## config.mk

```make
export PLATFORM = asap7
export DESIGN_NAME = sega_pad_sequencer
export DESIGN_NICKNAME = d
export VERILOG_FILES = /design/src/rtl/sega_joy_pkg.sv /design/src/rtl/sega_pad_decoder.sv /design/src/rtl/sega_pad_sequencer.sv
export SDC_FILE = /design/constraint.sdc
export NUM_CORES = 1
export LEC_CHECK = 0
export BUFFER_PORTS_ARGS = -buffer_cell BUFx2_ASAP7_75t_R
export CAP_MARGIN = 20
export CORE_ASPECT_RATIO = 1.2
export CORE_MARGIN = 1.5
export CORE_UTILIZATION = 55
export CORNER = BC
export CTS_CLUSTER_DIAMETER = 50
export DETAILED_ROUTE_END_ITERATION = 10
export GPL_ROUTABILITY_DRIVEN = 0
export PLACE_DENSITY = 0.73
export SKIP_CTS_REPAIR_TIMING = 1
export SKIP_LAST_GASP = 1
export SLEW_MARGIN = 20
export SYNTH_ARGS = -nofsm -noshare
export SYNTH_HDL_FRONTEND = slang
export SYNTH_SLANG_ARGS = --single-unit
```

## constraint.sdc

```tcl
# times in ps, capacitances in fF
create_clock -name clk -period 680 [get_ports clk]
set_clock_uncertainty 15 [all_clocks]
set_input_delay 68 -clock clk [delete_from_list [all_inputs] [get_ports clk]]
set_output_delay 68 -clock clk [all_outputs]
set_load 2 [all_outputs]
```

## src/rtl/sega_joy_pkg.sv

```systemverilog
// Shared types and constants for the Sega joystick scan controller.
// Contents:
//   state_t     - sequencer FSM states
//   pad_type_t  - pad classification reported to the host
//   BTN_*       - bit positions inside the 12-bit active-high button word
//   PIN_*       - bit positions of the 6 active-low connector pins
//   PH_*        - SEL phases in which the decoder captures something
package sega_joy_pkg;

  typedef enum logic [1:0] {
    S_IDLE,
    S_SCAN,
    S_COMMIT
  } state_t;

  typedef enum logic [1:0] {
    PAD_NONE = 2'b00,
    PAD_3BTN = 2'b01,
    PAD_6BTN = 2'b10
  } pad_type_t;

  localparam int BTN_W     = 12;
  localparam int PIN_W     = 6;

  localparam int BTN_UP    = 0;
  localparam int BTN_DN    = 1;
  localparam int BTN_LT    = 2;
  localparam int BTN_RT    = 3;
  localparam int BTN_B     = 4;
  localparam int BTN_C     = 5;
  localparam int BTN_A     = 6;
  localparam int BTN_START = 7;
  localparam int BTN_Z     = 8;
  localparam int BTN_Y     = 9;
  localparam int BTN_X     = 10;
  localparam int BTN_MODE  = 11;

  localparam int PIN_UP    = 0;
  localparam int PIN_DN    = 1;
  localparam int PIN_LT    = 2;
  localparam int PIN_RT    = 3;
  localparam int PIN_BA    = 4;  // B with SEL high, A with SEL low
  localparam int PIN_CS    = 5;  // C with SEL high, START with SEL low

  localparam logic [2:0] PH_BASE = 3'd0;  // SEL high: d-pad, B, C
  localparam logic [2:0] PH_ID   = 3'd1;  // SEL low: LT/RT low => connected, A, START
  localparam logic [2:0] PH_SIX  = 3'd5;  // SEL low: all d-pad low => 6-button
  localparam logic [2:0] PH_EXT  = 3'd6;  // SEL high: Z, Y, X, MODE

endpackage

```

## src/rtl/sega_pad_decoder.sv

```systemverilog
// Per-pad input path and classifier.
// Synchronizes the raw connector pins, captures the pin states in the scan
// phases that carry information, and presents the status word and pad type
// that the sequencer loads at commit time.
// Ports:
//   clk, reset_n  - clock, asynchronous active-low reset
//   pins          - raw active-low connector pins (asynchronous)
//   phase         - current SEL phase 0..7
//   sample        - strobe on the last cycle of a phase
//   scan_start    - strobe on the cycle a scan begins
//   status_nxt    - 12-bit active-high button word for the next commit
//   type_nxt      - pad classification for the next commit
module sega_pad_decoder
  import sega_joy_pkg::*;
(
  input  logic             clk,
  input  logic             reset_n,
  input  logic [PIN_W-1:0] pins,
  input  logic [2:0]       phase,
  input  logic             sample,
  input  logic             scan_start,
  output logic [BTN_W-1:0] status_nxt,
  output pad_type_t        type_nxt
);

  logic [PIN_W-1:0] sync1_q, sync2_q;
  logic [BTN_W-1:0] shadow_q, shadow_d;
  logic             conn_q, conn_d;
  logic             six_q, six_d;
  logic [PIN_W-1:0] p;

  // Pins are asynchronous to clk; two flops before anything looks at them.
  // NOTE: every flop here is reset, including the shadow word; the
  // synchronizer resets to all-ones, which reads as "pins released".
  always_ff @(posedge clk or negedge reset_n) begin
    if (!reset_n) begin
      sync1_q  <= '1;
      sync2_q  <= '1;
      shadow_q <= '0;
      conn_q   <= 1'b0;
      six_q    <= 1'b0;
    end else begin
      // NOTE: non-blocking assignments so every flop samples pre-edge values.
      sync1_q  <= pins;
      sync2_q  <= sync1_q;
      shadow_q <= shadow_d;
      conn_q   <= conn_d;
      six_q    <= six_d;
    end
  end

  assign p = ~sync2_q;

  always_comb begin
    // NOTE: defaults first so no path leaves a variable unassigned (no latch).
    shadow_d = shadow_q;
    conn_d   = conn_q;
    six_d    = six_q;
    if (scan_start) begin
      // Forget last scan's detection so an unplugged pad reads as none.
      conn_d = 1'b0;
      six_d  = 1'b0;
    end else if (sample) begin
      case (phase)
        PH_BASE: shadow_d[5:0] = p;
        PH_ID: begin
          conn_d              = p[PIN_LT] & p[PIN_RT];
          shadow_d[BTN_A]     = p[PIN_BA];
          shadow_d[BTN_START] = p[PIN_CS];
        end
        PH_SIX:  six_d = p[PIN_UP] & p[PIN_DN] & p[PIN_LT] & p[PIN_RT];
        PH_EXT:  shadow_d[11:8] = p[3:0];
        default: ;
      endcase
    end
  end

  always_comb begin
    status_nxt = '0;
    type_nxt   = PAD_NONE;
    if (conn_q) begin
      if (six_q) begin
        status_nxt = shadow_q;
        type_nxt   = PAD_6BTN;
      end else begin
        status_nxt = {4'b0, shadow_q[7:0]};
        type_nxt   = PAD_3BTN;
      end
    end
  end

endmodule

```

## src/rtl/sega_pad_sequencer.sv

```systemverilog
// Scan controller for the two Sega joystick ports.
// Idles with SEL high, then steps SEL through the 8-phase (or 2-phase)
// protocol, and commits both pads' status and type in one cycle.
// A host read in progress (freeze) defers the commit, never the scan.
// Ports:
//   clk, reset_n     - clock, asynchronous active-low reset
//   sj1, sj2         - raw active-low pad pins
//   freeze           - hold published status while the host reads
//   sj1_sel, sj2_sel - SEL to both pads (identical)
//   status1, status2 - active-high button words
//   type1, type2     - pad type: 00 none, 01 3-button, 10 6-button
//   scan_done        - one-cycle pulse when new status is published
module sega_pad_sequencer
  import sega_joy_pkg::*;
#(
  parameter int PHASE_CYCLES = 100,
  parameter int IDLE_CYCLES  = 100000,
  parameter int SIX_BTN_EN   = 1
) (
  input  logic             clk,
  input  logic             reset_n,
  input  logic [PIN_W-1:0] sj1,
  input  logic [PIN_W-1:0] sj2,
  input  logic             freeze,
  output logic             sj1_sel,
  output logic             sj2_sel,
  output logic [BTN_W-1:0] status1,
  output logic [BTN_W-1:0] status2,
  output logic [1:0]       type1,
  output logic [1:0]       type2,
  output logic             scan_done
);

  localparam int CNT_MAX = (IDLE_CYCLES > PHASE_CYCLES) ? IDLE_CYCLES : PHASE_CYCLES;
  localparam int CNT_W   = $clog2(CNT_MAX + 1);
  localparam logic [CNT_W-1:0] IDLE_LOAD  = CNT_W'(IDLE_CYCLES - 1);
  localparam logic [CNT_W-1:0] PHASE_LOAD = CNT_W'(PHASE_CYCLES - 1);
  localparam logic [2:0]       LAST_PHASE = (SIX_BTN_EN != 0) ? 3'd7 : 3'd1;

  state_t           state_q, state_d;
  logic [CNT_W-1:0] cnt_q, cnt_d;  // idle countdown or phase countdown
  logic [2:0]       phase_q, phase_d;
  logic             sel_q, sel_d;
  logic [BTN_W-1:0] status1_q, status1_d, status2_q, status2_d;
  pad_type_t        type1_q, type1_d, type2_q, type2_d;
  logic             scan_done_q, scan_done_d;

  logic             sample, scan_start;
  logic [BTN_W-1:0] nxt_status1, nxt_status2;
  pad_type_t        nxt_type1, nxt_type2;

  sega_pad_decoder u_pad1 (
    .clk        (clk),
    .reset_n    (reset_n),
    .pins       (sj1),
    .phase      (phase_q),
    .sample     (sample),
    .scan_start (scan_start),
    .status_nxt (nxt_status1),
    .type_nxt   (nxt_type1)
  );

  sega_pad_decoder u_pad2 (
    .clk        (clk),
    .reset_n    (reset_n),
    .pins       (sj2),
    .phase      (phase_q),
    .sample     (sample),
    .scan_start (scan_start),
    .status_nxt (nxt_status2),
    .type_nxt   (nxt_type2)
  );

  always_ff @(posedge clk or negedge reset_n) begin
    if (!reset_n) begin
      state_q     <= S_IDLE;
      cnt_q       <= IDLE_LOAD;
      phase_q     <= 3'd0;
      sel_q       <= 1'b1;
      status1_q   <= '0;
      status2_q   <= '0;
      type1_q     <= PAD_NONE;
      type2_q     <= PAD_NONE;
      scan_done_q <= 1'b0;
    end else begin
      state_q     <= state_d;
      cnt_q       <= cnt_d;
      phase_q     <= phase_d;
      sel_q       <= sel_d;
      status1_q   <= status1_d;
      status2_q   <= status2_d;
      type1_q     <= type1_d;
      type2_q     <= type2_d;
      scan_done_q <= scan_done_d;
    end
  end

  always_comb begin
    state_d     = state_q;
    cnt_d       = cnt_q;
    phase_d     = phase_q;
    sel_d       = sel_q;
    status1_d   = status1_q;
    status2_d   = status2_q;
    type1_d     = type1_q;
    type2_d     = type2_q;
    scan_done_d = 1'b0;
    sample      = 1'b0;
    scan_start  = 1'b0;

    case (state_q)
      S_IDLE: begin
        sel_d = 1'b1;
        if (cnt_q == '0) begin
          state_d    = S_SCAN;
          phase_d    = 3'd0;
          cnt_d      = PHASE_LOAD;
          scan_start = 1'b1;
        end else begin
          cnt_d = cnt_q - CNT_W'(1);
        end
      end
      S_SCAN: begin
        if (cnt_q == '0) begin
          sample = 1'b1;
          if (phase_q == LAST_PHASE) begin
            state_d = S_COMMIT;
            sel_d   = 1'b1;
          end else begin
            phase_d = phase_q + 3'd1;
            // SEL is high in even phases; the next phase is even when this one is odd.
            sel_d   = phase_q[0];
            cnt_d   = PHASE_LOAD;
          end
        end else begin
          cnt_d = cnt_q - CNT_W'(1);
        end
      end
      S_COMMIT: begin
        sel_d = 1'b1;
        if (!freeze) begin
          status1_d   = nxt_status1;
          status2_d   = nxt_status2;
          type1_d     = nxt_type1;
          type2_d     = nxt_type2;
          scan_done_d = 1'b1;
          state_d     = S_IDLE;
          cnt_d       = IDLE_LOAD;
        end
      end
      default: begin
        state_d = S_IDLE;
        cnt_d   = IDLE_LOAD;
        sel_d   = 1'b1;
      end
    endcase
  end

  assign sj1_sel   = sel_q;
  assign sj2_sel   = sel_q;
  assign status1   = status1_q;
  assign status2   = status2_q;
  assign type1     = type1_q;
  assign type2     = type2_q;
  assign scan_done = scan_done_q;

endmodule

```

Yosys cells after proc, flatten, opt, wreduce, memory -nomap -nowiden
Cells that the tools add are included.
{"block": "totals", "out_inout_bits": 31, "register_bits": 104, "elab_cells": 107}
{"block": "op_classes", "n_reduce_logical": 16, "n_mux": 42, "eq_ne": 12, "n_bitwise": 12, "add_sub_neg": 2}
{"cell": "$mux W17", "n": 4}
{"cell": "$pmux W17 S3", "n": 1}
{"cell": "$mux W12", "n": 4}
{"cell": "$mux W1", "n": 20}
{"cell": "$logic_not A17 Y1", "n": 1}
{"cell": "$sub A17 B1 Y17 const B", "n": 1}
{"cell": "$mux W2", "n": 8}
{"cell": "$not A6 Y6", "n": 2}
{"cell": "$ne A2 B2 Y1 const B", "n": 5}
{"cell": "$eq A3 B3 Y1 const B", "n": 3}
{"cell": "$mux W3", "n": 3}
{"cell": "$reduce_and A3 Y1", "n": 3}
{"cell": "$and A1 B1 Y1", "n": 8}
{"cell": "$reduce_and A2 Y1", "n": 4}
{"cell": "$reduce_and A4 Y1", "n": 2}
{"cell": "$reduce_bool A2 Y1", "n": 4}
{"cell": "$pmux W2 S3", "n": 1}
{"cell": "$pmux W3 S2", "n": 1}
{"cell": "$add A3 B1 Y3 const B", "n": 1}
{"cell": "$eq A3 B1 Y1 const B", "n": 1}
{"cell": "$logic_not A3 Y1", "n": 1}
{"cell": "$ne A3 B3 Y1 const B", "n": 1}
{"cell": "$eq A2 B1 Y1 const B", "n": 1}
{"cell": "$eq A2 B2 Y1 const B", "n": 1}
{"cell": "2 further kinds", "n": 3}

Longest topological paths before layout
Gate-level depths: netlist of run 1.
{"block": "depth", "depth_word": 7, "ltp_mapped": 8, "depth_no_buf": 6}

Modules after synthesis
A second synthesis of run 1 with hierarchy kept.
{"block": "hier_totals", "cells_unflattened": 490, "hier_area_um2": 72.361}
{"module": "sega_pad_sequencer", "area_per_inst_um2": 38.681, "cells_each": 270, "seq_area_each_um2": 19.712, "instances": 1}
{"module": "sega_pad_decoder", "area_per_inst_um2": 16.840, "cells_each": 110, "seq_area_each_um2": 9.856, "instances": 2}

Worst setup path before layout of run 1
OpenSTA, ideal clock, no wires.
{"block": "synth_path", "path_type": "reg2reg", "start": "register cnt_q[5]", "end": "register u_pad2.shadow_q[6]", "arrival_time_ps": 199.0, "period_less_slack_ps": 228.7, "stages_incl_launch_ff": 6, "path_slack_ps": 451.3, "setup_time_ps": 14.7, "cell_sequence": "DFFASRHQNx1 -> AND5x2 -> AND5x2 -> AND5x2 -> OR2x2 -> OA21x2"}
{"block": "synth_via", "elab_chain_len": 5, "word_cells_on_any_way": 6, "cone_classes": "mux (3); bitwise (1); reduce/logical (2)"}
{"element": "start: declaration", "line_no": "sega_pad_sequencer.sv:41", "rtl": "logic [CNT_W-1:0] cnt_q, cnt_d;"}
{"element": "start signal: assignment", "line_no": "sega_pad_sequencer.sv:87", "rtl": "cnt_q <= cnt_d;"}
{"element": "$logic_not A17 Y1 (*)", "line_no": "sega_pad_sequencer.sv:114, sega_pad_sequencer.sv:124"}
{"element": "$mux W1 (*)", "line_no": "sega_pad_sequencer.sv:114, sega_pad_sequencer.sv:124"}
{"element": "$mux W1", "line_no": "sega_pad_sequencer.sv:111", "rtl": "case (state_q)"}
{"element": "$not A1 Y1 (no line)"}
{"element": "$reduce_and A3 Y1 (no line) (*)"}
{"element": "end signal: assignment", "line_no": "sega_pad_decoder.sv:46", "rtl": "shadow_q <= shadow_d;"}
{"element": "end: declaration", "line_no": "sega_pad_decoder.sv:27", "rtl": "logic [BTN_W-1:0] shadow_q, shadow_d;"}
Mark *: on every way between the ends. The rest lies on a longest branch, timed or not.
A chain may end at the register's enable or synchronous reset.

Worst setup path after layout of run 1
{"block": "layout_path", "start": "register state_q[1]", "end": "register u_pad2.shadow_q[5]"}
{"block": "layout_via", "elab_chain_len": 4, "word_cells_on_any_way": 6, "cone_classes": "eq/ne (1); mux (2); bitwise (1); reduce/logical (2)"}
{"element": "start: declaration", "line_no": "sega_pad_sequencer.sv:40", "rtl": "state_t state_q, state_d;"}
{"element": "start signal: assignment", "line_no": "sega_pad_sequencer.sv:86", "rtl": "state_q <= state_d;"}
{"element": "$logic_not A2 Y1", "line_no": "sega_pad_sequencer.sv:111"}
{"element": "$mux W1", "line_no": "sega_pad_sequencer.sv:111"}
{"element": "$not A1 Y1 (no line)"}
{"element": "$reduce_and A3 Y1 (no line) (*)"}
Marks and branches as above.

==> results of run 1 <==
## area by class of cell
type	instances	share of cell area (%)
Tap cell	86	3.23
Inverter	61	3.49
Sequential cell	104	50.7
Timing Repair Buffer	61	6.09
Clock inverter	3	0.600
Clock buffer	13	1.97
Multi-Input combinational cell	207	28.1
Tie cell	104	5.85
## sequential cells by signal (all words and copies together), names as in the netlist
| name | flops |
|---|---|
| cnt_q | 17 |
| phase_q | 3 |
| scan_done | 1 |
| sj1_sel | 1 |
| state_q | 2 |
| status1 | 12 |
| status2 | 12 |
| type1 | 2 |
| type2 | 2 |
| u_pad1.conn_q | 1 |
| u_pad1.shadow_q | 12 |
| u_pad1.six_q | 1 |
| u_pad1.sync1_q | 6 |
| u_pad1.sync2_q | 6 |
| u_pad2.conn_q | 1 |
| u_pad2.shadow_q | 12 |
| u_pad2.six_q | 1 |
| u_pad2.sync1_q | 6 |
| u_pad2.sync2_q | 6 |
## placed cells by master, fill, tap and decap left out, types with 2 or more instances in the layout
cell,Yosys,final
AND5x2_ASAP7_75t_R,3,3
OR5x1_ASAP7_75t_R,3,3
AOI21x1_ASAP7_75t_R,8,8
BUFx12_ASAP7_75t_R,0,2
AND2x2_ASAP7_75t_R,7,7
INVx3_ASAP7_75t_R,0,2
TIEHIx1_ASAP7_75t_R,1,104
OA21x2_ASAP7_75t_R,27,27
BUFx2_ASAP7_75t_R,15,59
BUFx4_ASAP7_75t_R,0,9
BUFx6f_ASAP7_75t_R,1,2
NAND2x1_ASAP7_75t_R,27,27
AND3x1_ASAP7_75t_R,13,13
AND4x2_ASAP7_75t_R,4,4
AND5x1_ASAP7_75t_R,2,2
OAI21x1_ASAP7_75t_R,25,25
INVx1_ASAP7_75t_R,60,60
DFFASRHQNx1_ASAP7_75t_R,104,104
XOR2x2_ASAP7_75t_R,3,3
AO21x1_ASAP7_75t_R,28,28
OR3x1_ASAP7_75t_R,23,23
NOR2x1_ASAP7_75t_R,8,8
OAI22x1_ASAP7_75t_R,16,16
AND4x1_ASAP7_75t_R,2,2
## through the flow
stage / cell area [um^2] / setup slack (ps) / hold WS [ps]
floorplan: 70.3 / 451 / 15.8
global placement: 74.4 / 336 / 15.9
detailed placement: 74.5 / 330 / 16.1
CTS: 76.5 / 327 / -0.978
global route: 77.8 / 335 / 8.93
finish: 77.8 / 343 / 12.1
## worst register-to-register path, delay by kind of cell, from the launching register on
kind,cells,stage delay [ps]
AND/OR/NAND/NOR,3,155
AO/OA/AOI/OAI,1,18
buffers and inverters,1,55
flip-flops,1,81
## per-layer routing
| metal | track usage, % | part of all wire, % | vias to the layer above |
|---|---|---|---|
| M7 | 0 | 0 | - |
| M6 | 0 | 0 | 0 |
| M5 | 2.24 | 2.8 | 0 |
| M4 | 2.25 | 6.8 | 36 |
| M3 | 14.0 | 53 | 205 |
| M2 | 15.3 | 38 | 2193 |
| M1 | - | - | 1509 |
## power groups by stage
stage / clock network, W / registers, W / logic [W]
2_1_floorplan: 0 / 0.000179 / 0.0000106
3_3_place_gp: 0 / 0.000179 / 0.0000213
3_5_place_dp: 0 / 0.000180 / 0.0000215
4_1_cts: 0.000134 / 0.000174 / 0.0000215
5_1_grt: 0.000140 / 0.000175 / 0.0000248
6_report: 0.000133 / 0.000174 / 0.0000229
## synth_stat cells (2+ instances only)
| library cell | instances |
|---|---|
| AND2x2_ASAP7_75t_R | 7 |
| AND3x1_ASAP7_75t_R | 13 |
| AND4x1_ASAP7_75t_R | 2 |
| AND4x2_ASAP7_75t_R | 4 |
| AND5x1_ASAP7_75t_R | 2 |
| AND5x2_ASAP7_75t_R | 3 |
| AO21x1_ASAP7_75t_R | 28 |
| AOI21x1_ASAP7_75t_R | 8 |
| BUFx2_ASAP7_75t_R | 15 |
| BUFx3_ASAP7_75t_R | 5 |
| DFFASRHQNx1_ASAP7_75t_R | 104 |
| INVx1_ASAP7_75t_R | 60 |
| NAND2x1_ASAP7_75t_R | 27 |
| NOR2x1_ASAP7_75t_R | 8 |
| OA21x2_ASAP7_75t_R | 27 |
| OAI21x1_ASAP7_75t_R | 25 |
| OAI22x1_ASAP7_75t_R | 16 |
| OR3x1_ASAP7_75t_R | 23 |
| OR5x1_ASAP7_75t_R | 3 |
| XOR2x2_ASAP7_75t_R | 3 |
## worst max-delay path by stage
stage	from	endpoint	slack (ps)	cells past startpoint
floorplan	cnt_q[5]	u_pad2.shadow_q[6]	451	5
global placement	state_q[0]	type1[0]	336	5
detailed placement	state_q[0]	type1[0]	330	5
CTS	state_q[0]	type1[0]	327	5
global route	state_q[1]	u_pad2.shadow_q[0]	335	5
finish	state_q[1]	u_pad2.shadow_q[5]	343	5
## logic make-up (layout without fill, tap and decap cells)
group           count (synthesis)  after routing  share of synthesized area (%)
other cells                     1            104                         0.0665
buf+inv                        83            138                           6.85
simple gates                   95             95                           14.1
flops                         104            104                           59.9
compound gates                108            108                           18.1
xor+xnor                        4              4                          0.975
==> Flow_metrics.wiki, run 1 <==
{| class="wikitable"
! Metric !! Value
|-
| Area of the die || 195 um^2
|-
| Number of standard-cell rows in the floorplan || 43
|-
| Fraction of power consumed by the clock network || 40.3%
|-
| Critical path peak fanout || 24
|-
| Overflow after GRT || 0
|-
| Max VDD drop || 2240 uV
|-
| Std-Cell Core Area || 115 um^2
|-
| Mean Syn Cell Area || 0.167 um^2
|-
| Distinct cells, synth || 32
|-
| Dominant register cell in the synthesized netlist || DFFASRHQNx1_ASAP7_75t_R
|-
| Area taken by multi-input logic gates || 21.8 um^2
|-
| Series of cell instances along the critical path || INVx1 -> OR3x1 -> OR5x1 -> NAND2x1 -> OA21x2
|-
| Worst max-slew margin expressed relative to the limit || 39.0%
|-
| Power density cells || 4250 mW/mm^2
|-
| Cell accounting for the most synthesized area || DFFASRHQNx1_ASAP7_75t_R
|-
| Fraction of registers with async set or reset after synthesis || 100%
|-
| Number of placed instances, taps included || 609
|-
| Critical Path Max Stage Delay || 89 ps
|-
| Min Clock Period, post-route || 337 ps
|-
| Setup slack, reg-to-reg || 343 ps
|-
| Synth Warn # || 1
|-
| TritonCTS Sinks || 104
|-
| Worst path buffer plus inverter count || 1
|-
| First-pass detailed-route iteration total || 4
|-
| Register area || 39.4 um^2
|-
| Fraction of layout instances using a drive strength above 1 || 23.0%
|-
| Crit path kind || flop to flop
|-
| Bufs on Longest Clock Path || 2
|-
| Combinational cell fraction of total power || 6.9%
|-
| Insertion delay of the later-clocked pin in the worst-skew pair || 49 ps
|-
| Detail Route M3 WL || 551 um
|-
| Average detailed-routed wire length per instance || 1.64 um
|-
| Proportion of power drawn by flip-flops and latches || 52.7%
|-
| M2 routed wirelength after detailed routing || 396 um
|-
| Number of clock buffers inserted by TritonCTS || 9
|-
| Highest clock rate || 2970 MHz
|-
| Filler-free cell count of the finished design || 639
|-
| Area share of the largest cell type after synthesis || 59.9%
|-
| Slew Limit Fails || 0
|-
| Largest net degree at the start of global routing || 55
|-
| DIE HEIGHT || 15.0 um
|-
| Switch Pwr || 0.0000943 W
|-
| Ratio of final minimum period to clock period || 49.6%
|-
| Number of standard cells after synthesis || 395
|-
| Leakage power summed over all cells || 36.9 nW
|-
| Worst-case hold path end point || u_pad2.sync1_q[5]
|-
| Total negative setup slack || 0 ps
|-
| Residual antenna-violating net count after detailed routing || 0
|-
| Final-report setup violation count || 0
|-
| Internal cell power || 0.000236 W
|-
| Max-Cap Viols || 0
|-
| Total power consumption of the routed design || 0.000330 W
|-
| Combined global-route utilization of all metal layers || 6.88%
|-
| H-Tree Depth || 3
|-
| Initial core utilization || 57.0%
|-
| Combined area of all synthesized cells || 65.8 um^2
|-
| Ant. Diodes || 0
|-
| DP HPWL || 780 um
|-
| DIE WIDTH || 13.0 um
|-
| Unrepaired setup endpoints after global routing || false
|-
| Beginning of the worst register-to-register path || state_q[1]
|-
| Global-route wire length before repair || 1760 um
|-
| Required time of the critical path || 700 ps
|-
| Sequential cell area fraction in the yosys report || 59.9%
|-
| Worst Path Arrival || 358 ps
|-
| Slowest CP cell || OR5x1_ASAP7_75t_R
|-
| Overall via count from detail_route || 3,943
|-
| Detail Route M4 WL || 71 um
|-
| Crit end category || flop
|-
| Root Driver || BUFx4_ASAP7_75t_R
|-
| Endpoint of the worst-slack reg-to-reg timing path || u_pad2.shadow_q[5]
|-
| Vias per cell || 6.17
|-
| Number of buffers added on ports || 45
|-
| Pin slew with the least headroom to its limit || 195 ps
|-
| Clk pin slew, worst setup/hold paths || 21 ps
|-
| Hold Violations, Final || 0
|-
| Count of cells along the worst hold path || 2
|-
| CTS tree || done
|-
| Number of DRC violations after detailed routing || 0
|-
| Count of state elements after synthesis || 104
|-
| Utilization after layout || 67.4%
|-
| Number of global-route vias before repair || 3,670
|-
| Area added between synthesis and finish || 18.2%
|-
| Family with the most delay on the worst path || simple AND/OR/NAND/NOR gates
|-
| Fillers || 619
|-
| Cell types occupying the most area after synthesis || DFFASRHQNx1_ASAP7_75t_R (60%), OAI21x1_ASAP7_75t_R (4.4%), OA21x2_ASAP7_75t_R (4.2%), INVx1_ASAP7_75t_R (4.0%), AO21x1_ASAP7_75t_R (3.7%)
|-
| Initial detailed-routing violation count || 143
|-
| Critical Path Start Type || flop
|-
| Layout Nets || 563
|-
| Hold Crit Start || sj2[5]
|-
| Boundary Pins || 46
|-
| Overall routed net length || 1050 um
|-
| Number of cells on the worst reg-to-reg path || 5
|-
| Outcome || complete, no violations
|-
| Switching part of the total power || 28.6%
|-
| Worst hold-check path type || input pin to flop
|}
Power figures use the tool's default switching activity.
==> inputs of run 2 (changes only) <==
Settings changed: CORE_UTILIZATION 55 to 54, PLACE_DENSITY 0.73 to 0.75.
Clock period 680 ps to 294 ps, I/O delays scaled along.
==> run 2 against run 1 <==
Compared with the run above:
- hold slack worse by 1.2 ps
- sequential share of layout area fell by 2.1 points
- flip-flop and latch count stayed put
- final area up 4.4%
- via count increased by 9.1%
- clock power is 120% higher
- global-route usage shrank 0.069 points
- first-iteration DRC count is 7.7% higher
- critical path depth increased by 1
- critical endpoint is now u_pad2.shadow_q[6]
- largest cell class unchanged
- largest power group unchanged
- highest routed layer unchanged
==> Flow_metrics.wiki, run 2 (same netlist as run 1, synthesis figures left out) <==
{| class="wikitable"
! Metric !! Value
|-
| Max-Cap Viols || 0 (unchanged)
|-
| Critical Path Start Type || flop (unchanged)
|-
| Register containing the most flip-flops in the final layout || cnt_q (unchanged)
|-
| Min Clock Period, post-route || 251 ps (was 337 ps)
|-
| Critical Path Max Stage Delay || 55 ps (was 89 ps)
|-
| Largest net degree at the start of global routing || 35 (was 55)
|-
| Endpoint of the worst-slack reg-to-reg timing path || u_pad2.shadow_q[6] (was u_pad2.shadow_q[5])
|-
| Clk pin slew, worst setup/hold paths || 20 ps (was 21 ps)
|-
| Max VDD drop || 4380 uV (was 2240 uV)
|-
| Filler-free cell count of the finished design || 691 (was 639)
|-
| Area of the die || 197 um^2 (was 195 um^2)
|-
| CTS tree || done (unchanged)
|-
| DIE WIDTH || 13.1 um (was 13.0 um)
|-
| Number of placed instances, taps included || 623 (was 609)
|-
| Crit path kind || flop to flop (unchanged)
|-
| Global-route wire length before repair || 1770 um (was 1760 um)
|-
| Number of DRC violations after detailed routing || 0 (unchanged)
|-
| Detail Route M4 WL || 84 um (was 71 um)
|-
| Power density cells || 9370 mW/mm^2 (was 4250 mW/mm^2)
|-
| Cell area after layout || 81.2 um^2 (was 77.8 um^2)
|-
| Fraction of layout instances using a drive strength above 1 || 29.4% (was 23.0%)
|-
| Number of buffers added on ports || 45 (unchanged)
|-
| Number of cells on the worst reg-to-reg path || 6 (was 5)
|-
| Beginning of the worst register-to-register path || cnt_q[0] (was state_q[1])
|-
| Number of global-route vias before repair || 3,771 (was 3,670)
|-
| Root Driver || BUFx4_ASAP7_75t_R (unchanged)
|-
| Worst Path Arrival || 272 ps (was 358 ps)
|-
| Final-report setup violation count || 0 (unchanged)
|-
| DP HPWL || 800 um (was 780 um)
|-
| Fraction of power consumed by the clock network || 38.1% (was 40.3%)
|-
| Worst path buffer plus inverter count || 1 (unchanged)
|-
| Area after detailed placement || 75.7 um^2 (was 74.5 um^2)
|-
| Bufs on Longest Clock Path || 2 (unchanged)
|-
| Internal cell power || 0.000546 W (was 0.000236 W)
|-
| Highest clock rate || 3980 MHz (was 2970 MHz)
|-
| Family with the most delay on the worst path || simple AND/OR/NAND/NOR gates (unchanged)
|-
| Commonest cells after routing, fill and taps aside || DFFASRHQNx1_ASAP7_75t_R (104), TIEHIx1_ASAP7_75t_R (104), BUFx2_ASAP7_75t_R (100) (was DFFASRHQNx1_ASAP7_75t_R (104), TIEHIx1_ASAP7_75t_R (104), INVx1_ASAP7_75t_R (60))
|-
| Critical path peak fanout || 10 (was 24)
|-
| Flip-flop count of the largest register, all copies and words added || 17 (unchanged)
|-
| Required time of the critical path || 315 ps (was 700 ps)
|-
| Unrepaired setup endpoints after global routing || false (unchanged)
|-
| Combined global-route utilization of all metal layers || 6.81% (was 6.88%)
|-
| Boundary Pins || 46 (unchanged)
|-
| Crit end category || flop (unchanged)
|-
| First-pass detailed-route iteration total || 3 (was 4)
|-
| Switch Pwr || 0.000215 W (was 0.0000943 W)
|-
| TritonCTS Sinks || 104 (unchanged)
|-
| Total power consumption of the routed design || 0.000760 W (was 0.000330 W)
|-
| Utilization after layout || 68.0% (was 67.4%)
|-
| Std-Cell Core Area || 119 um^2 (was 115 um^2)
|-
| Residual antenna-violating net count after detailed routing || 0 (unchanged)
|-
| Initial detailed-routing violation count || 154 (was 143)
|-
| Ant. Diodes || 0 (unchanged)
|-
| Layout Nets || 614 (was 563)
|-
| Insertion delay of the later-clocked pin in the worst-skew pair || 48 ps (was 49 ps)
|-
| Cell repeated most along the worst path || AND5x2_ASAP7_75t_R
|-
| Worst max-slew margin expressed relative to the limit || 70.3% (was 39.0%)
|-
| Leakage power summed over all cells || 39.4 nW (was 36.9 nW)
|-
| Initial core utilization || 55.1% (was 57.0%)
|-
| Pin slew with the least headroom to its limit || 94.9 ps (was 195 ps)
|-
| DIE HEIGHT || 15.1 um (was 15.0 um)
|-
| Slowest CP cell || DFFASRHQNx1_ASAP7_75t_R (was OR5x1_ASAP7_75t_R)
|-
| Switching part of the total power || 28.3% (was 28.6%)
|-
| Vias per cell || 6.23 (was 6.17)
|-
| Overall routed net length || 1130 um (was 1050 um)
|-
| Area added between synthesis and finish || 23.4% (was 18.2%)
|-
| Overall via count from detail_route || 4,303 (was 3,943)
|-
| Detail Route M3 WL || 609 um (was 551 um)
|-
| Total negative setup slack || 0 ps (unchanged)
|-
| Proportion of power drawn by flip-flops and latches || 53.0% (was 52.7%)
|-
| Series of cell instances along the critical path || AND3x1 -> BUFx3 -> AND5x2 -> AND5x2 -> OR2x2 -> OA21x2 (was INVx1 -> OR3x1 -> OR5x1 -> NAND2x1 -> OA21x2)
|-
| Slew Limit Fails || 0 (unchanged)
|-
| Number of clock buffers inserted by TritonCTS || 9 (unchanged)
|-
| Outcome || complete, no violations (unchanged)
|-
| Average detailed-routed wire length per instance || 1.64 um (about the same)
|-
| H-Tree Depth || 3 (unchanged)
|-
| Setup slack, reg-to-reg || 43 ps (was 343 ps)
|-
| Worst hold-check path type || input pin to async pin (was input pin to flop)
|-
| Combinational cell fraction of total power || 8.9% (was 6.9%)
|-
| Ratio of final minimum period to clock period || 85.4% (was 49.6%)
|-
| M2 routed wirelength after detailed routing || 404 um (was 396 um)
|-
| Hold Violations, Final || 0 (unchanged)
|-
| Number of standard-cell rows in the floorplan || 44 (was 43)
|-
| Overflow after GRT || 0 (unchanged)
|}
==> run 2: worst max path at each step <==
| stage | from | end | slack, ps | cells past startpoint |
|---|---|---|---|---|
| 2_1_floorplan | cnt_q[5] | u_pad2.shadow_q[6] | 65 | 5 |
| 3_3_place_gp | cnt_q[0] | u_pad2.shadow_q[6] | 51 | 6 |
| 3_5_place_dp | cnt_q[0] | u_pad2.shadow_q[6] | 46 | 6 |
| 4_1_cts | cnt_q[0] | u_pad2.shadow_q[6] | 44 | 6 |
| 5_1_grt | cnt_q[5] | u_pad2.shadow_q[10] | 36 | 5 |
| 6_report | cnt_q[0] | u_pad2.shadow_q[6] | 43 | 6 |
==> run 2: routing by layer <==
| metal | part of all wire, % | global-route usage, % |
|---|---|---|
| M2 | 36 | 14.6 |
| M3 | 54 | 14.4 |
| M4 | 7.4 | 1.83 |
| M5 | 2.9 | 2.32 |
| M6 | 0 | 0 |
| M7 | 0 | 0 |
==> run 2: stage by stage <==
stage          setup slack, ps  hold slack, ps
4_1_cts                   43.5           -38.7
6_report                  42.9            10.8
2_1_floorplan             65.3           -11.4
5_1_grt                   36.2            8.37
3_3_place_gp              50.5            15.5
3_5_place_dp              46.2            15.5
==> run 2: layout make-up <==
class	count	area (um^2)
Sequential cell	104	39.4
Fill cell	617	38.1
Multi-Input combinational cell	207	21.8
Timing Repair Buffer	112	8.49
Tie cell	104	4.55
Inverter	61	2.71
Tap cell	88	2.57
Clock buffer	13	1.47
Clock inverter	2	0.160
==> run 2: tightest hold or removal path, delay by kind of cell <==
| family | cells | cell delay [ps] |
|---|---|---|
| buffers and inverters | 4 | 57 |
==> run 2: power groups by stage <==
stage | Clock, W | Combinational [W] | Sequential (W)
floorplan | 0 | 0.0000246 | 0.000413
detailed placement | 0 | 0.0000518 | 0.000415
global placement | 0 | 0.0000512 | 0.000415
global route | 0.000309 | 0.0000726 | 0.000403
finish | 0.000290 | 0.0000677 | 0.000403
CTS | 0.000293 | 0.0000517 | 0.000403
==> inputs of run 3 (changes only) <==
Settings changed: CORE_UTILIZATION 54 to 55, PLACE_DENSITY 0.75 to 0.73.
Clock period 294 ps to 240 ps, I/O delays scaled along.
==> run 3 against run 2 <==
Compared with the run above:
- worst setup slack worse by 38 ps
- hold slack worse by 9.0 ps
- routed wire length rose by 0.18%
- combinational power increased by 23%
- critical path type unchanged
- critical endpoint is now cnt_q[4]
==> Flow_metrics.wiki, run 3 (same netlist as run 1, synthesis figures left out) <==
{| class="wikitable"
! Metric !! Value
|-
| Worst Path Arrival || 254 ps (was 272 ps)
|-
| Cell area after layout || 82.7 um^2 (was 81.2 um^2)
|-
| Root Driver || BUFx4_ASAP7_75t_R (unchanged)
|-
| Total negative setup slack || 0 ps (unchanged)
|-
| Commonest cells after routing, fill and taps aside || DFFASRHQNx1_ASAP7_75t_R (104), TIEHIx1_ASAP7_75t_R (104), BUFx2_ASAP7_75t_R (98) (was DFFASRHQNx1_ASAP7_75t_R (104), TIEHIx1_ASAP7_75t_R (104), BUFx2_ASAP7_75t_R (100))
|-
| Pin slew with the least headroom to its limit || 65.4 ps (was 94.9 ps)
|-
| Crit end category || flop (unchanged)
|-
| Initial core utilization || 57.0% (was 55.1%)
|-
| Residual antenna-violating net count after detailed routing || 0 (unchanged)
|-
| Largest net degree at the start of global routing || 27 (was 35)
|-
| Max VDD drop || 6080 uV (was 4380 uV)
|-
| Ratio of final minimum period to clock period || 97.8% (was 85.4%)
|-
| Number of buffers added on ports || 45 (unchanged)
|-
| Min Clock Period, post-route || 235 ps (was 251 ps)
|-
| Flip-flop count of the largest register, all copies and words added || 17 (unchanged)
|-
| Leakage power summed over all cells || 41.7 nW (was 39.4 nW)
|-
| Hold Violations, Final || 0 (unchanged)
|-
| Number of standard-cell rows in the floorplan || 43 (was 44)
|-
| First-pass detailed-route iteration total || 2 (was 3)
|-
| Unrepaired setup endpoints after global routing || false (unchanged)
|-
| Average detailed-routed wire length per instance || 1.61 um (was 1.64 um)
|-
| Number of clock buffers inserted by TritonCTS || 9 (unchanged)
|-
| Critical path peak fanout || 13 (was 10)
|-
| Global-route wire length before repair || 1810 um (was 1770 um)
|-
| Area added between synthesis and finish || 25.7% (was 23.4%)
|-
| Final-layout worst hold slack || 1.84 ps (was 10.8 ps)
|-
| Worst hold-check path type || input pin to async pin (unchanged)
|-
| Layout Nets || 631 (was 614)
|-
| Vias per cell || 6.13 (was 6.23)
|-
| Power density cells || 11,400 mW/mm^2 (was 9370 mW/mm^2)
|-
| Area after detailed placement || 77.2 um^2 (was 75.7 um^2)
|-
| Max-Cap Viols || 0 (unchanged)
|-
| H-Tree Depth || 3 (unchanged)
|-
| Number of global-route vias before repair || 3,864 (was 3,771)
|-
| Fraction of layout instances using a drive strength above 1 || 31.2% (was 29.4%)
|-
| Std-Cell Core Area || 115 um^2 (was 119 um^2)
|-
| Initial detailed-routing violation count || 84 (was 154)
|-
| DIE WIDTH || 13.0 um (was 13.1 um)
|-
| Overflow after GRT || 0 (unchanged)
|-
| Boundary Pins || 46 (unchanged)
|-
| Worst max-slew margin expressed relative to the limit || 79.6% (was 70.3%)
|-
| Number of DRC violations after detailed routing || 0 (unchanged)
|-
| Outcome || complete, no violations (unchanged)
|-
| Combined global-route utilization of all metal layers || 7.05% (was 6.81%)
|-
| DIE HEIGHT || 15.0 um (was 15.1 um)
|-
| Overall routed net length || 1130 um (about the same)
|-
| Area of the die || 195 um^2 (was 197 um^2)
|-
| Overall via count from detail_route || 4,319 (was 4,303)
|-
| Ant. Diodes || 0 (unchanged)
|-
| TritonCTS Sinks || 104 (unchanged)
|-
| Register containing the most flip-flops in the final layout || cnt_q (unchanged)
|-
| Bufs on Longest Clock Path || 2 (unchanged)
|-
| Clk pin slew, worst setup/hold paths || 21 ps (was 20 ps)
|-
| Crit path kind || flop to flop (unchanged)
|-
| Final-report setup violation count || 0 (unchanged)
|-
| DP HPWL || 829 um (was 800 um)
|-
| Highest clock rate || 4260 MHz (was 3980 MHz)
|-
| Insertion delay of the later-clocked pin in the worst-skew pair || 49 ps (was 48 ps)
|-
| Required time of the critical path || 260 ps (was 315 ps)
|-
| Slew Limit Fails || 0 (unchanged)
|-
| Critical Path Start Type || flop (unchanged)
|-
| CTS tree || done (unchanged)
|}
## run 3: cell count changes in the layout (fill, tap and decap cells not counted)
cell                before  now
BUFx2_ASAP7_75t_R      100   98
BUFx8_ASAP7_75t_R        1    2
BUFx3_ASAP7_75t_R       12   28
BUFx6f_ASAP7_75t_R       2    3
## run 3: cell type report
type | count | area [um^2]
Sequential cell | 104 | 39.4
Fill cell | 602 | 32.6
Multi-Input combinational cell | 207 | 21.8
Timing Repair Buffer | 129 | 10.0
Tie cell | 104 | 4.55
Inverter | 61 | 2.71
Tap cell | 86 | 2.51
Clock buffer | 12 | 1.50
Clock inverter | 2 | 0.160
## run 3: routing by layer
layer	vias to the layer above	routed length [um]	GRT usage, %
M1	1643	-	-
M2	2414	387	15.0
M3	222	623	15.0
M4	40	87	2.13
M5	0	35	2.31
M6	0	0	0
M7	-	0	0
## run 3: path summary, 6_finish.rpt
check	startpoint	to	slack, ps	cells past startpoint
max	cnt_q[6]	cnt_q[4]	5	6
min	reset_n	u_pad2.sync1_q[2]	2	4
max reg2reg	cnt_q[6]	cnt_q[4]	5	6
min reg2reg	u_pad1.sync1_q[0]	u_pad1.sync2_q[0]	14	1
max in group asynchronous	reset_n	u_pad1.sync1_q[1]	139	5
min in group clk	sj2[0]	u_pad2.sync1_q[0]	4	5
## run 3: power breakdown
group / switching [W] / total [W] / leakage [nW] / internal, W
Clock: 0.000202 / 0.000362 / 1.33 / 0.000160
Sequential: 0.0000115 / 0.000493 / 11.9 / 0.000482
Combinational: 0.0000487 / 0.0000836 / 28.4 / 0.0000349
## run 3: critical path, cell delays in order (launching register included)
cell and delay, ps:
DFFASRHQNx1_ASAP7_75t_R 50, AND5x2_ASAP7_75t_R 40, AND4x2_ASAP7_75t_R 35, AOI21x1_ASAP7_75t_R 19, BUFx3_ASAP7_75t_R 28, OA21x2_ASAP7_75t_R 19
OAI22x1_ASAP7_75t_R 10
## run 3: metrics by stage
| step | setup slack (ps) | util [%] | instances | total power, W |
|---|---|---|---|---|
| floorplan | 11.3 | - | 498 | 0.000536 |
| global placement | 14.4 | 66.9 | 638 | 0.000571 |
| detailed placement | 12.8 | 66.9 | 638 | 0.000572 |
| CTS | 8.40 | 68.4 | 652 | 0.000922 |
| global route | 1.36 | 71.7 | 705 | 0.000965 |
| finish | 5.35 | 71.7 | 705 | 0.000939 |
